### src/rtl/serializer_arbiter_if.sv
// Bus bundle between the requesters/serializer side and serializer_arbiter.
//   modport master : environment side, drives req, req_data and ser_busy and
//                    observes the arbiter outputs.
//   modport slave  : arbiter side, samples req, req_data and ser_busy and
//                    drives gnt, done, ser_load, ser_data, active_id, idle
//                    and load_err.
// Signals:
//   req       [N_REQ]          per-requester level request
//   req_data  [N_REQ*P_WIDTH]  packed words, requester i at [i*P_WIDTH +: P_WIDTH]
//   gnt       [N_REQ]          one-hot pulse, requester word captured
//   done      [N_REQ]          one-hot pulse, serializer finished the word
//   ser_load                   load strobe to the serializer
//   ser_data  [P_WIDTH]        word presented to the serializer
//   ser_busy                   serializer busy flag
//   active_id [ID_W]           current owner, valid while idle is 0
//   idle                       high only while the arbiter is idle
//   load_err                   one-cycle pulse on a load timeout
interface serializer_arbiter_if #(
    parameter int unsigned N_REQ   = 4,
    parameter int unsigned P_WIDTH = 24
);
    localparam int unsigned ID_W = (N_REQ > 1) ? $clog2(N_REQ) : 1;

    logic [N_REQ-1:0]         req;
    logic [N_REQ*P_WIDTH-1:0] req_data;
    logic [N_REQ-1:0]         gnt;
    logic [N_REQ-1:0]         done;
    logic                     ser_load;
    logic [P_WIDTH-1:0]       ser_data;
    logic                     ser_busy;
    logic [ID_W-1:0]          active_id;
    logic                     idle;
    logic                     load_err;

    modport master (
        output req, req_data, ser_busy,
        input  gnt, done, ser_load, ser_data, active_id, idle, load_err
    );

    modport slave (
        input  req, req_data, ser_busy,
        output gnt, done, ser_load, ser_data, active_id, idle, load_err
    );
endinterface

### src/rtl/serializer_arbiter.sv
// Round-robin arbiter that feeds one parallel word at a time to a serializer.
// A granted word is captured into ser_data and offered with ser_load until the
// serializer raises ser_busy; when ser_busy falls again the owner gets a done
// pulse. A load that is never accepted within LOAD_TIMEOUT cycles is dropped
// with a load_err pulse. All outputs are registered.
// Ports:
//   clk    single clock, rising edge
//   rst_n  synchronous active-low reset
//   bus    serializer_arbiter_if slave modport (requests, serializer handshake,
//          grant/done/error indications)
module serializer_arbiter #(
    parameter int unsigned N_REQ        = 4,
    parameter int unsigned P_WIDTH      = 24,
    parameter int unsigned LOAD_TIMEOUT = 4
) (
    input logic                 clk,
    input logic                 rst_n,
    serializer_arbiter_if.slave bus
);
    localparam int unsigned ID_W  = (N_REQ > 1) ? $clog2(N_REQ) : 1;
    localparam int unsigned CNT_W = $clog2(LOAD_TIMEOUT + 1);

    typedef enum logic [1:0] {
        S_IDLE,
        S_LOAD,
        S_WAIT
    } state_e;

    state_e             state_q, state_d;
    logic [ID_W-1:0]    rr_ptr_q, rr_ptr_d;
    logic [ID_W-1:0]    active_id_q, active_id_d;
    logic [CNT_W-1:0]   cnt_q, cnt_d;
    logic [P_WIDTH-1:0] ser_data_q, ser_data_d;
    logic               ser_load_q, ser_load_d;
    logic [N_REQ-1:0]   gnt_q, gnt_d;
    logic [N_REQ-1:0]   done_q, done_d;
    logic               idle_q, idle_d;
    logic               load_err_q, load_err_d;

    logic [P_WIDTH-1:0] words [N_REQ];
    logic               sel_found;
    logic [ID_W-1:0]    sel_id;
    int unsigned        idx;

    for (genvar g = 0; g < N_REQ; g++) begin : g_unpack
        assign words[g] = bus.req_data[g*P_WIDTH +: P_WIDTH];
    end

    // First requester at or after rr_ptr, wrapping modulo N_REQ.
    always_comb begin
        sel_found = 1'b0;
        sel_id    = '0;
        idx       = 0;
        for (int unsigned k = 0; k < N_REQ; k++) begin
            idx = (32'(rr_ptr_q) + k) % N_REQ;
            if (!sel_found && bus.req[ID_W'(idx)]) begin
                sel_found = 1'b1;
                sel_id    = ID_W'(idx);
            end
        end
    end

    always_comb begin
        state_d     = state_q;
        rr_ptr_d    = rr_ptr_q;
        active_id_d = active_id_q;
        cnt_d       = cnt_q;
        ser_data_d  = ser_data_q;
        ser_load_d  = ser_load_q;
        gnt_d       = '0;
        done_d      = '0;
        load_err_d  = 1'b0;

        unique case (state_q)
            S_IDLE: begin
                ser_load_d = 1'b0;
                // A busy serializer left over from an abandoned transfer
                // blocks new grants until it goes quiet.
                if (sel_found && !bus.ser_busy) begin
                    ser_data_d    = words[sel_id];
                    active_id_d   = sel_id;
                    gnt_d[sel_id] = 1'b1;
                    ser_load_d    = 1'b1;
                    cnt_d         = '0;
                    rr_ptr_d      = ID_W'((32'(sel_id) + 1) % N_REQ);
                    state_d       = S_LOAD;
                end
            end
            S_LOAD: begin
                if (bus.ser_busy) begin
                    ser_load_d = 1'b0;
                    cnt_d      = '0;
                    state_d    = S_WAIT;
                end else if (cnt_q == CNT_W'(LOAD_TIMEOUT - 1)) begin
                    // This edge is the LOAD_TIMEOUT-th LOAD cycle.
                    ser_load_d = 1'b0;
                    load_err_d = 1'b1;
                    cnt_d      = '0;
                    state_d    = S_IDLE;
                end else begin
                    cnt_d = cnt_q + 1'b1;
                end
            end
            S_WAIT: begin
                if (!bus.ser_busy) begin
                    done_d[active_id_q] = 1'b1;
                    state_d             = S_IDLE;
                end
            end
            default: begin
                ser_load_d = 1'b0;
                state_d    = S_IDLE;
            end
        endcase

        idle_d = (state_d == S_IDLE);
    end

    always_ff @(posedge clk) begin
        if (!rst_n) begin
            state_q     <= S_IDLE;
            rr_ptr_q    <= '0;
            active_id_q <= '0;
            cnt_q       <= '0;
            ser_data_q  <= '0;
            ser_load_q  <= 1'b0;
            gnt_q       <= '0;
            done_q      <= '0;
            idle_q      <= 1'b1;
            load_err_q  <= 1'b0;
        end else begin
            state_q     <= state_d;
            rr_ptr_q    <= rr_ptr_d;
            active_id_q <= active_id_d;
            cnt_q       <= cnt_d;
            ser_data_q  <= ser_data_d;
            ser_load_q  <= ser_load_d;
            gnt_q       <= gnt_d;
            done_q      <= done_d;
            idle_q      <= idle_d;
            load_err_q  <= load_err_d;
        end
    end

    assign bus.gnt       = gnt_q;
    assign bus.done      = done_q;
    assign bus.ser_load  = ser_load_q;
    assign bus.ser_data  = ser_data_q;
    assign bus.active_id = active_id_q;
    assign bus.idle      = idle_q;
    assign bus.load_err  = load_err_q;
endmodule

### src/flat_wrapper.sv
// flat-port wrapper written by rule: the top's interface ports become plain ports
module serializer_arbiter_flat 
#(
    parameter int unsigned N_REQ        = 4,
    parameter int unsigned P_WIDTH      = 24,
    parameter int unsigned LOAD_TIMEOUT = 4
)
  (clk, rst_n, bus_req, bus_req_data, bus_ser_busy, bus_gnt, bus_done, bus_ser_load, bus_ser_data, bus_active_id, bus_idle, bus_load_err);
  serializer_arbiter_if #(.N_REQ(N_REQ), .P_WIDTH(P_WIDTH)) bus_i ();
  input logic clk;
  input logic rst_n;
  input wire logic [$bits(bus_i.req)-1:0] bus_req;
  input wire logic [$bits(bus_i.req_data)-1:0] bus_req_data;
  input wire logic [$bits(bus_i.ser_busy)-1:0] bus_ser_busy;
  output wire logic [$bits(bus_i.gnt)-1:0] bus_gnt;
  output wire logic [$bits(bus_i.done)-1:0] bus_done;
  output wire logic [$bits(bus_i.ser_load)-1:0] bus_ser_load;
  output wire logic [$bits(bus_i.ser_data)-1:0] bus_ser_data;
  output wire logic [$bits(bus_i.active_id)-1:0] bus_active_id;
  output wire logic [$bits(bus_i.idle)-1:0] bus_idle;
  output wire logic [$bits(bus_i.load_err)-1:0] bus_load_err;
  assign bus_i.req = bus_req;
  assign bus_i.req_data = bus_req_data;
  assign bus_i.ser_busy = bus_ser_busy;
  assign bus_gnt = bus_i.gnt;
  assign bus_done = bus_i.done;
  assign bus_ser_load = bus_i.ser_load;
  assign bus_ser_data = bus_i.ser_data;
  assign bus_active_id = bus_i.active_id;
  assign bus_idle = bus_i.idle;
  assign bus_load_err = bus_i.load_err;
  serializer_arbiter #(.N_REQ(N_REQ), .P_WIDTH(P_WIDTH), .LOAD_TIMEOUT(LOAD_TIMEOUT)) u_core (.clk(clk), .rst_n(rst_n), .bus(bus_i));
endmodule
### config.mk
export PLATFORM = asap7
export DESIGN_NAME = serializer_arbiter_flat
export DESIGN_NICKNAME = d
export VERILOG_FILES = /design/src/rtl/serializer_arbiter_if.sv /design/src/rtl/serializer_arbiter.sv /design/src/flat_wrapper.sv
export SDC_FILE = /design/constraint.sdc
export NUM_CORES = 1
export LEC_CHECK = 0
export BUFFER_PORTS_ARGS = -buffer_cell BUFx2_ASAP7_75t_R
export CAP_MARGIN = 20
export CORE_AREA = 0.5 0.5 9.5 9.7
export CORNER = TC
export DETAILED_ROUTE_END_ITERATION = 8
export DIE_AREA = 0 0 10 10.2
export HOLD_SLACK_MARGIN = 5.0
export PLACE_DENSITY = 0.85
export SYNTH_ARGS = -nofsm -noshare
export SYNTH_HDL_FRONTEND = slang
export SYNTH_SLANG_ARGS = --single-unit
### constraint.sdc
# times in ps, capacitances in fF
create_clock -name clk -period 530 [get_ports clk]
set_clock_uncertainty 20 [all_clocks]
set_input_delay 26.5 -clock clk [delete_from_list [all_inputs] [get_ports clk]]
set_output_delay 26.5 -clock clk [all_outputs]
set_load 1 [all_outputs]
==> metrics, run 1 <==
status finished clean; cell repeated most along the worst path OA21x2; Global Route Usage Sum approximately an eighth; Rows 33; #FFs+latches synth 44; Mapped Area about 41 um2; family with the most delay on the worst path compound AO/OA/AOI/OAI gates; crit start category flop; placed cell areas 50.6 um2; unique cell type count in the Yosys netlist 26; routability cong. 0.527; first-pass GRT wire length 1710 um; First-pass DRT Iterations 4; Resized Gates After CTS 0; root buffer cell BUFx2; Hold Fails Final Rpt 0; core area 79.4 um2; Syn. warnings 1; Port Buf Inserts 139; grt total ovfl 0; RSZ-0062 raised after global routing false; WP buf/inv 0; Max clock buf depth 2; Fmax achieved 2.68 GHz; largest net degree at the start of global routing 41; hold_buf cts 57; routed wire length per instance 1.94 um; vias per cell around 7.4; multi-input logic area 23.6 um2; Hold WC Path Type in -> reg; HPWL after detailed placement 774 um; Skew-Pair Late Insertion Delay a little under 60 ps; flop-to-flop setup slack 157 ps; post-route minimum period 373 ps; Die ar. 102 um2; slowest stage delay, CP 120 ps; initial drt markers 162; post-route cell area 55.5 um2; clk slew on worst S/H paths 46 ps; final net count 613; starting density of the core 52.0%; CTS Buf Count 5; setup TNS 0 ps; M2 wire length about 360 um; antenna fix cells 0; leakage power 48.1 nW; WL final 1120 um; Ports 140; Clk network pwr share 17.7%; M3 Wirelength 542 um; combinational power share between 40% and 50%; clock sinks 44; vias in the first global route 3799; CP Cell Sequence AOI221x1 > OA211x2 > OA21x2 > OA21x2; CP arrival roughly 410 ps; Mapped Cells 336; number of remaining DRC errors 0; Net Count, Synth 439; P_int 192 uW; Slowest-stage cell, CP AOI221x1; Final period util 70.3%; CP max FO 24; FF/Latch Area between 10 and 15 um2; Main synth FF type DFFHQNx1; filler cell count 394; Sequential Power Share between 40% and 50%; CP required approximately 570 ps; post-CTS setup buffer count 0; relative slew slack 27.9%; Setup crit end kind flop; post-synthesis area per instance 0.123 um2; DIE WIDTH 10 um; CP Class reg -> reg; Seq/Total Area, Yosys between 30% and 40%; CTS H-tree depth 2; Slew Viols, Final 0; Routed Antenna Nets 0; total of max-cap violations 0; sw frac around a third; share of layout cells above drive strength 1 69.1%; WL M4 135 um; Power Density 5080 mW/mm2; Area Growth Syn to Fin 34.6%; Synth async-reset ratio 0%; IR drop worst, VDD 1.52 mV; NetSw between 80 and 90 uW; CTS tree done; Die H between 10 and 15 um; Slew @ Worst Pin approximately 230 ps; vias 4274; final setup fails 0
## cells in the mapped netlist (all sizes together) (2+ instances only)
library cell	n	area, um2
INV	46	2.06
AOI21	2	0.233
NOR2	6	0.525
OA21	81	8.27
AND2	5	0.437
AND3	12	1.05
AO32	3	0.350
OA211	55	6.42
BUF	31	2.76
DFFHQN	44	12.8
OAI21	3	0.350
AO221	24	3.51
NAND2	7	0.671
AO21	9	0.787
OR2	2	0.175
## kinds of logic after synthesis
| logic type | share of synthesized area (%) |
|---|---|
| AOI/OAI and AO/OA | 49.6 |
| buffers and inverters | 11.7 |
| DFF | 31.1 |
| and+or+nand+nor | 7.63 |
## cell usage in the layout, fill, tap and decap left out
cell type | synthesis | layout
AO21x1 | 9 | 9
BUFx4f | 0 | 1
AOI21x1 | 2 | 2
INVx5 | 0 | 1
BUFx2 | 21 | 203
AO22x1 | 1 | 1
AO221x1 | 23 | 23
OA211x2 | 55 | 55
AND2x2 | 5 | 5
AOI221x1 | 1 | 1
INVx3 | 0 | 1
DFFHQNx1 | 44 | 44
NOR2x1 | 6 | 6
OR3x1 | 1 | 1
OA31x2 | 1 | 1
INVx4 | 1 | 1
AND3x1 | 12 | 12
OR4x1 | 1 | 1
OAI21x1 | 3 | 3
NAND2x2 | 1 | 1
AND4x1 | 1 | 1
INVx1 | 45 | 45
AO32x1 | 3 | 3
OR2x2 | 2 | 2
NAND2x1 | 6 | 6
OA21x2 | 81 | 81
AO221x2 | 1 | 1
## stage by stage
step           util [%]  hold WS [ps]  setup slack [ps]  total power [mW]  instances
2_1_floorplan         -          29.3               270             0.202        336
3_3_place_gp       63.7          36.2               177             0.222        510
3_5_place_dp       63.7          37.9               175             0.223        510
4_1_cts            69.8          5.93               170             0.279        575
5_1_grt            69.9          5.32               154             0.288        577
6_report           69.9          6.11               157             0.282        577
## registers in the layout, indices dropped and copies added (netlist names)
name	flops
u_core.rr_ptr_q	2
u_core.bus.gnt	4
u_core.bus.active_id	2
u_core.bus.idle	1
u_core.bus.load_err	1
u_core.cnt_q	3
u_core.bus.ser_data	24
u_core.bus.done	4
u_core.state_q	2
u_core.bus.ser_load	1
## metal layers
layer,vias to the layer above,share of wire (%),GRT usage (%)
M6,0,0,0
M7,-,0,0
M5,0,7.2,5.09
M4,122,12,3.81
M1,1588,-,-
M3,420,48,27.2
M2,2144,32,28.1
## tightest hold or removal path, cell delays in order
cell     delay [ps]
BUFx2            15
AO221x1          25
BUFx2            18
OA21x2           22
## cell type report
class,count,area share [%]
clock buffer,6,0.867
clock inverter,2,0.315
inverter,46,3.70
multi-input combinational,215,42.5
sequential,44,23.1
tap,66,3.47
timing repair buffer,198,26.0
## final timing paths
check                     startpoint                 endpoint  cells past startpoint
max               u_core.rr_ptr_q[1]  u_core.bus.ser_data[16]                      4
min reg2reg  u_core.bus.active_id[1]       u_core.bus.done[0]                      1
min                 bus_req_data[69]  u_core.bus.ser_data[21]                      4
max reg2reg       u_core.rr_ptr_q[1]  u_core.bus.ser_data[16]                      4
## power groups by stage
stage / clock [mW] / combinational (mW) / sequential [mW]
floorplan: 0 / 0.0847 / 0.117
global placement: 0 / 0.104 / 0.118
global route: 0.0520 / 0.122 / 0.114
detailed placement: 0 / 0.105 / 0.119
CTS: 0.0493 / 0.116 / 0.114
finish: 0.0498 / 0.118 / 0.114
Note: power is estimated with default switching activity, not from simulation.
==> inputs of run 2 (changes only) <==
--- a/config.mk
+++ b/config.mk
@@ -7,12 +7,12 @@
 export LEC_CHECK = 0
 export BUFFER_PORTS_ARGS = -buffer_cell BUFx2_ASAP7_75t_R
 export CAP_MARGIN = 20
-export CORE_AREA = 0.5 0.5 9.5 9.7
+export CORE_AREA = 0.5 0.5 10.2 10.4
 export CORNER = TC
 export DETAILED_ROUTE_END_ITERATION = 8
-export DIE_AREA = 0 0 10 10.2
+export DIE_AREA = 0 0 10.7 10.9
 export HOLD_SLACK_MARGIN = 5.0
-export PLACE_DENSITY = 0.85
+export PLACE_DENSITY = 0.78
 export SYNTH_ARGS = -nofsm -noshare
 export SYNTH_HDL_FRONTEND = slang
 export SYNTH_SLANG_ARGS = --single-unit
==> constraint.sdc (replaced) <==
# times in ps, capacitances in fF
create_clock -name clk -period 305 [get_ports clk]
set_clock_uncertainty 20 [all_clocks]
set_input_delay 15.25 -clock clk [delete_from_list [all_inputs] [get_ports clk]]
set_output_delay 15.25 -clock clk [all_outputs]
set_load 1 [all_outputs]
==> metrics, run 2 (synthesis results as in run 1) <==
Post-Route Utilization 64.9% (was 69.9%); starting density of the core 44.2% (was 52.0%); vias in the first global route 4271 (was 3799); filler cell count 464 (was 394); antenna fix cells 0 (unchanged); relative slew slack 66.3% (was 27.9%); commonest cells after routing, fill and taps aside BUFx2, OA21x2, OA211x2, INVx1, DFFHQNx1 (unchanged); status finished clean (unchanged); Die H 10.9 um (was 10.2 um); Setup crit end kind flop (unchanged); P_int 344 uW (was 192 uW); Max clock buf depth 2 (unchanged); post-route minimum period 304 ps (was 373 ps); DIE WIDTH 10.7 um (was 10 um); hold_ws 9.16 ps (was 6.11 ps); WL final 1310 um (was 1120 um); Port Buf Inserts 139 (unchanged); grt total ovfl 0 (unchanged); First-pass DRT Iterations 4 (unchanged); vias per cell 7.16 (was 7.41); CTS Buf Count 5 (unchanged); Die ar. 117 um2 (was 102 um2); Slew @ Worst Pin 108 ps (was 231 ps); leakage power 53.4 nW (was 48.1 nW); Clk network pwr share 16.8% (was 17.7%); CP arrival 330 ps (was 411 ps); Slew Viols, Final 0 (unchanged); slowest stage delay, CP 74 ps (was 120 ps); max FFs per register 24 (unchanged); commonest non-fill, non-tap cell in the layout BUFx2 (unchanged); HPWL after detailed placement 842 um (was 774 um); core area 93.4 um2 (was 79.4 um2); Rows 36 (was 33); crit start category flop (unchanged); post-route cell area 60.6 um2 (was 55.5 um2); Hold WC Path Type in -> reg (unchanged); initial drt markers 162 (unchanged); CP Cell Sequence NAND2x1 > AND2x2 > OA211x2 > AO221x1 > BUFx2 > OA21x2 (was AOI221x1 > OA211x2 > OA21x2 > OA21x2); final net count 676 (was 613); root buffer cell BUFx2 (unchanged); CP Class reg -> reg (unchanged); CTS H-tree depth 2 (unchanged); final setup fails 0 (unchanged); NetSw 162 uW (was 89.7 uW); vias 4627 (was 4274); sw frac 31.9% (was 31.8%); Hold Fails Final Rpt 0 (unchanged); clock sinks 44 (unchanged); Final period util 99.8% (was 70.3%); placed cell count 530 (was 510); Skew-Pair Late Insertion Delay 56 ps (was 58 ps); non-filler cells, final 646 (was 577); CP max FO 25 (was 24); Routed Antenna Nets 0 (unchanged); CP required 331 ps (was 568 ps); share of layout cells above drive strength 1 72.5% (was 69.1%); number of remaining DRC errors 0 (unchanged); Sequential Power Share 38.7% (was 40.5%); Slowest-stage cell, CP DFFHQNx1 (was AOI221x1); first-pass GRT wire length 1990 um (was 1710 um); placed cell areas 52.0 um2 (was 50.6 um2); total of max-cap violations 0 (unchanged); routed wire length per instance 2.03 um (was 1.94 um); IR drop worst, VDD 2.82 mV (was 1.52 mV); Area Growth Syn to Fin 46.9% (was 34.6%); CTS tree done (unchanged); routability cong. 0.552 (was 0.527); Fmax achieved 3.28 GHz (was 2.68 GHz); Power Density 8350 mW/mm2 (was 5080 mW/mm2); clk slew on worst S/H paths 42 ps (was 46 ps); largest net degree at the start of global routing 29 (was 41); Ports 140 (unchanged); Global Route Usage Sum 13.3% (was 13.2%); combinational power share 44.4% (was 41.8%)
## run 2: cell types whose count changed in the layout (fill, tap and decap cells not counted)
cell and change:
BUFx6f +1, OA211x2 +1, BUFx3 +14, BUFx2 +47
## run 2: per-stage QoR
| stage | power (mW) | setup WS [ps] | TNS [ps] |
|---|---|---|---|
| 4_1_cts | 0.498 | 6.81 | 0 |
| 2_1_floorplan | 0.350 | 44.6 | 0 |
| 3_3_place_gp | 0.393 | 24.8 | 0 |
| 6_report | 0.506 | 0.549 | 0 |
| 5_1_grt | 0.518 | -0.512 | -0.591 |
| 3_5_place_dp | 0.396 | 21.1 | 0 |
## run 2: layout make-up
type / count / area [um2] / share of cell area [%]
Inverter: 46 / 2.06 / 3.39
Sequential cell: 44 / 12.8 / 21.2
Tap cell: 72 / 2.10 / 3.46
Clock buffer: 6 / 0.481 / 0.794
Timing Repair Buffer: 260 / 19.2 / 31.7
Clock inverter: 2 / 0.175 / 0.289
Multi-Input combinational cell: 216 / 23.7 / 39.2
## run 2: path summary, 6_finish.rpt
check                                        start                 endpoint  slack (ps)  cells past startpoint
worst max register to register  u_core.rr_ptr_q[0]   u_core.bus.ser_data[3]         0.5                      6
worst min-delay path              bus_req_data[45]  u_core.bus.ser_data[21]           9                      4
worst max-delay path            u_core.rr_ptr_q[0]   u_core.bus.ser_data[3]         0.5                      6
worst min register to register     u_core.cnt_q[1]          u_core.cnt_q[1]          36                      1
## run 2: repair_timing
| item | in CTS | in global routing |
|---|---|---|
| endpoints found under the setup margin | 0 | 8 |
| hold buffers | 106 | 0 |
| gates resized for setup | 0 | 0 |
| hold endpoints to repair | 41 | 0 |
| setup buffers | 0 | 1 |
## run 2: power by group through the flow
stage / sequential (mW) / clock, mW / combinational (mW)
3_5_place_dp: 0.204 / 0 / 0.192
3_3_place_gp: 0.204 / 0 / 0.190
6_report: 0.196 / 0.0852 / 0.225
4_1_cts: 0.196 / 0.0845 / 0.217
2_1_floorplan: 0.203 / 0 / 0.147
5_1_grt: 0.197 / 0.0890 / 0.232
## run 2: critical path, delay by kind of cell, from the launching register on
family                 cells  cell delay [ps]
buffers and inverters      1               20
DFF                        1               74
and+or+nand+nor            2               54
AOI/OAI and AO/OA          3              123
## run 2: per-layer routing
metal	wire (um)	track usage, %	up-vias
M1	-	-	1717
M2	383	26.9	2300
M3	660	27.7	477
M4	163	3.30	133
M5	104	6.47	0
M6	0	0	0
M7	0	0	-
==> inputs of run 3 (changes only) <==
--- a/config.mk
+++ b/config.mk
@@ -7,12 +7,14 @@
 export LEC_CHECK = 0
 export BUFFER_PORTS_ARGS = -buffer_cell BUFx2_ASAP7_75t_R
 export CAP_MARGIN = 20
-export CORE_AREA = 0.5 0.5 10.2 10.4
+export CELL_PAD_IN_SITES_DETAIL_PLACEMENT = 2
+export CELL_PAD_IN_SITES_GLOBAL_PLACEMENT = 2
+export CORE_AREA = 0.5 0.5 13.2 13.4
 export CORNER = TC
 export DETAILED_ROUTE_END_ITERATION = 8
-export DIE_AREA = 0 0 10.7 10.9
+export DIE_AREA = 0 0 13.7 13.9
 export HOLD_SLACK_MARGIN = 5.0
-export PLACE_DENSITY = 0.78
+export PLACE_DENSITY_LB_ADDON = 0.1
 export SYNTH_ARGS = -nofsm -noshare
 export SYNTH_HDL_FRONTEND = slang
 export SYNTH_SLANG_ARGS = --single-unit
==> metrics, run 3 (synthesis results as in run 1) <==
status finished clean (unchanged); routed wire length per instance 2.16 um (was 2.03 um); CTS H-tree depth 2 (unchanged); placed cell count 554 (was 530); Global Route Usage Sum 9.01% (was 13.3%); slowest stage delay, CP 65 ps (was 74 ps); WP buf/inv 2 (was 1); CP arrival 335 ps (was 330 ps); IR drop worst, VDD 3.06 mV (was 2.82 mV); first-pass GRT wire length 2200 um (was 1990 um); non-filler cells, final 668 (was 646); Final period util 97.4% (was 99.8%); family with the most delay on the worst path compound AO/OA/AOI/OAI gates (unchanged); Ports 140 (unchanged); starting density of the core 25.7% (was 44.2%); core area 160 um2 (was 93.4 um2); CTS tree done (unchanged); setup TNS 0 ps (unchanged); hold_ws 7.47 ps (was 9.16 ps); FF/Latch Area 12.8 um2 (unchanged); routability cong. 0.555 (was 0.552); Slew Viols, Final 0 (unchanged); commonest cells after routing, fill and taps aside BUFx2, OA21x2, OA211x2, INVx1, DFFHQNx1 (unchanged); Setup crit end kind flop (unchanged); WL final 1440 um (was 1310 um); Fmax achieved 3.37 GHz (was 3.28 GHz); vias 4404 (was 4627); CP required 343 ps (was 331 ps); RSZ-0062 raised after global routing false; Hold WC Path Type in -> reg (unchanged); crit start category flop (unchanged); Skew-Pair Late Insertion Delay 58 ps (was 56 ps); cell repeated most along the worst path OA211x2; Slew @ Worst Pin 103 ps (was 108 ps); CP max FO 25 (unchanged); clk slew on worst S/H paths 28 ps (was 42 ps); HPWL after detailed placement 1010 um (was 842 um); filler cell count 1062 (was 464); number of remaining DRC errors 0 (unchanged); antenna fix cells 0 (unchanged); CTS Buf Count 5 (unchanged); Die ar. 190 um2 (was 117 um2); First-pass DRT Iterations 4 (unchanged); share of layout cells above drive strength 1 72.5% (unchanged); Die H 13.9 um (was 10.9 um); vias per cell 6.59 (was 7.16); Hold Fails Final Rpt 0 (unchanged); Power Density 8790 mW/mm2 (was 8350 mW/mm2); post-route minimum period 297 ps (was 304 ps); Resized Gates After CTS 0 (unchanged); Area Growth Syn to Fin 49.4% (was 46.9%); grt total ovfl 0 (unchanged); commonest non-fill, non-tap cell in the layout BUFx2 (unchanged); leakage power 54.0 nW (was 53.4 nW); final setup fails 0 (unchanged); Slowest-stage cell, CP OA211x2 (was DFFHQNx1); Rows 47 (was 36); CP Class reg -> reg (unchanged); vias in the first global route 4513 (was 4271); largest net degree at the start of global routing 28 (was 29); clock sinks 44 (unchanged); post-CTS setup buffer count 0 (unchanged); Post-Route Utilization 38.4% (was 64.9%); Max clock buf depth 2 (unchanged); total of max-cap violations 0 (unchanged); final net count 676 (unchanged); Routed Antenna Nets 0 (unchanged); multi-input logic area 23.7 um2 (unchanged); max FFs per register 24 (unchanged); initial drt markers 110 (was 162); root buffer cell BUFx4 (was BUFx2); Port Buf Inserts 139 (unchanged); relative slew slack 67.8% (was 66.3%); DIE WIDTH 13.7 um (was 10.7 um); CP Cell Sequence BUFx3 > INVx4 > AO21x1 > OA211x2 > OR3x1 > OA211x2 (was NAND2x1 > AND2x2 > OA211x2 > AO221x1 > BUFx2 > OA21x2)
run 3: worst register-to-register path, delay by kind of cell (launching register included):
kind	cells	stage delay, ps
AND/OR/NAND/NOR	1	42
AO/OA/AOI/OAI	3	124
buffers and inverters	2	49
flip-flops	1	62
run 3: worst paths after layout:
check	startpoint	slack [ps]	cells past startpoint	endpoint
worst min-delay path	bus_ser_busy	7	4	u_core.state_q[1]
worst max-delay path	u_core.rr_ptr_q[1]	8	6	u_core.rr_ptr_q[1]
worst min register to register	u_core.cnt_q[1]	38	1	u_core.cnt_q[1]
worst max register to register	u_core.rr_ptr_q[1]	8	6	u_core.rr_ptr_q[1]
run 3: through the flow:
| stage | cell area [um2] | power [mW] | setup slack, ps |
|---|---|---|---|
| global placement | 52.8 | 0.402 | 14.3 |
| global route | 61.6 | 0.560 | 0.887 |
| finish | 61.6 | 0.542 | 8.07 |
| detailed placement | 52.8 | 0.402 | 11.6 |
| CTS | 61.5 | 0.542 | 9.26 |
| floorplan | 41.3 | 0.350 | 44.6 |
run 3: cell type report:
class | instances | area share (%)
multi-input cells | 216 | 38.5
repair buffers | 260 | 31.2
flip-flops and latches | 44 | 20.8
clock buffers | 8 | 1.68
well taps | 94 | 4.45
inverters | 46 | 3.33
run 3: per-layer routing:
layer / global-route usage, % / wire length (um)
M2: 20.0 / 575
M3: 18.5 / 702
M4: 2.01 / 90
M5: 3.13 / 76
M6: 0 / 0
M7: 0 / 0
run 3: power breakdown:
part	total [mW]	leakage, nW	switching, mW	internal [mW]
Sequential	0.197	9.86	0.00579	0.191
Clock	0.122	1.35	0.0587	0.0632
Combinational	0.223	42.8	0.0966	0.126
run 3: repair_timing:
action	4_1_cts	5_1_grt
hold buffers	105	0
endpoints found under the setup margin	0	2
endpoints found under the hold margin	40	0
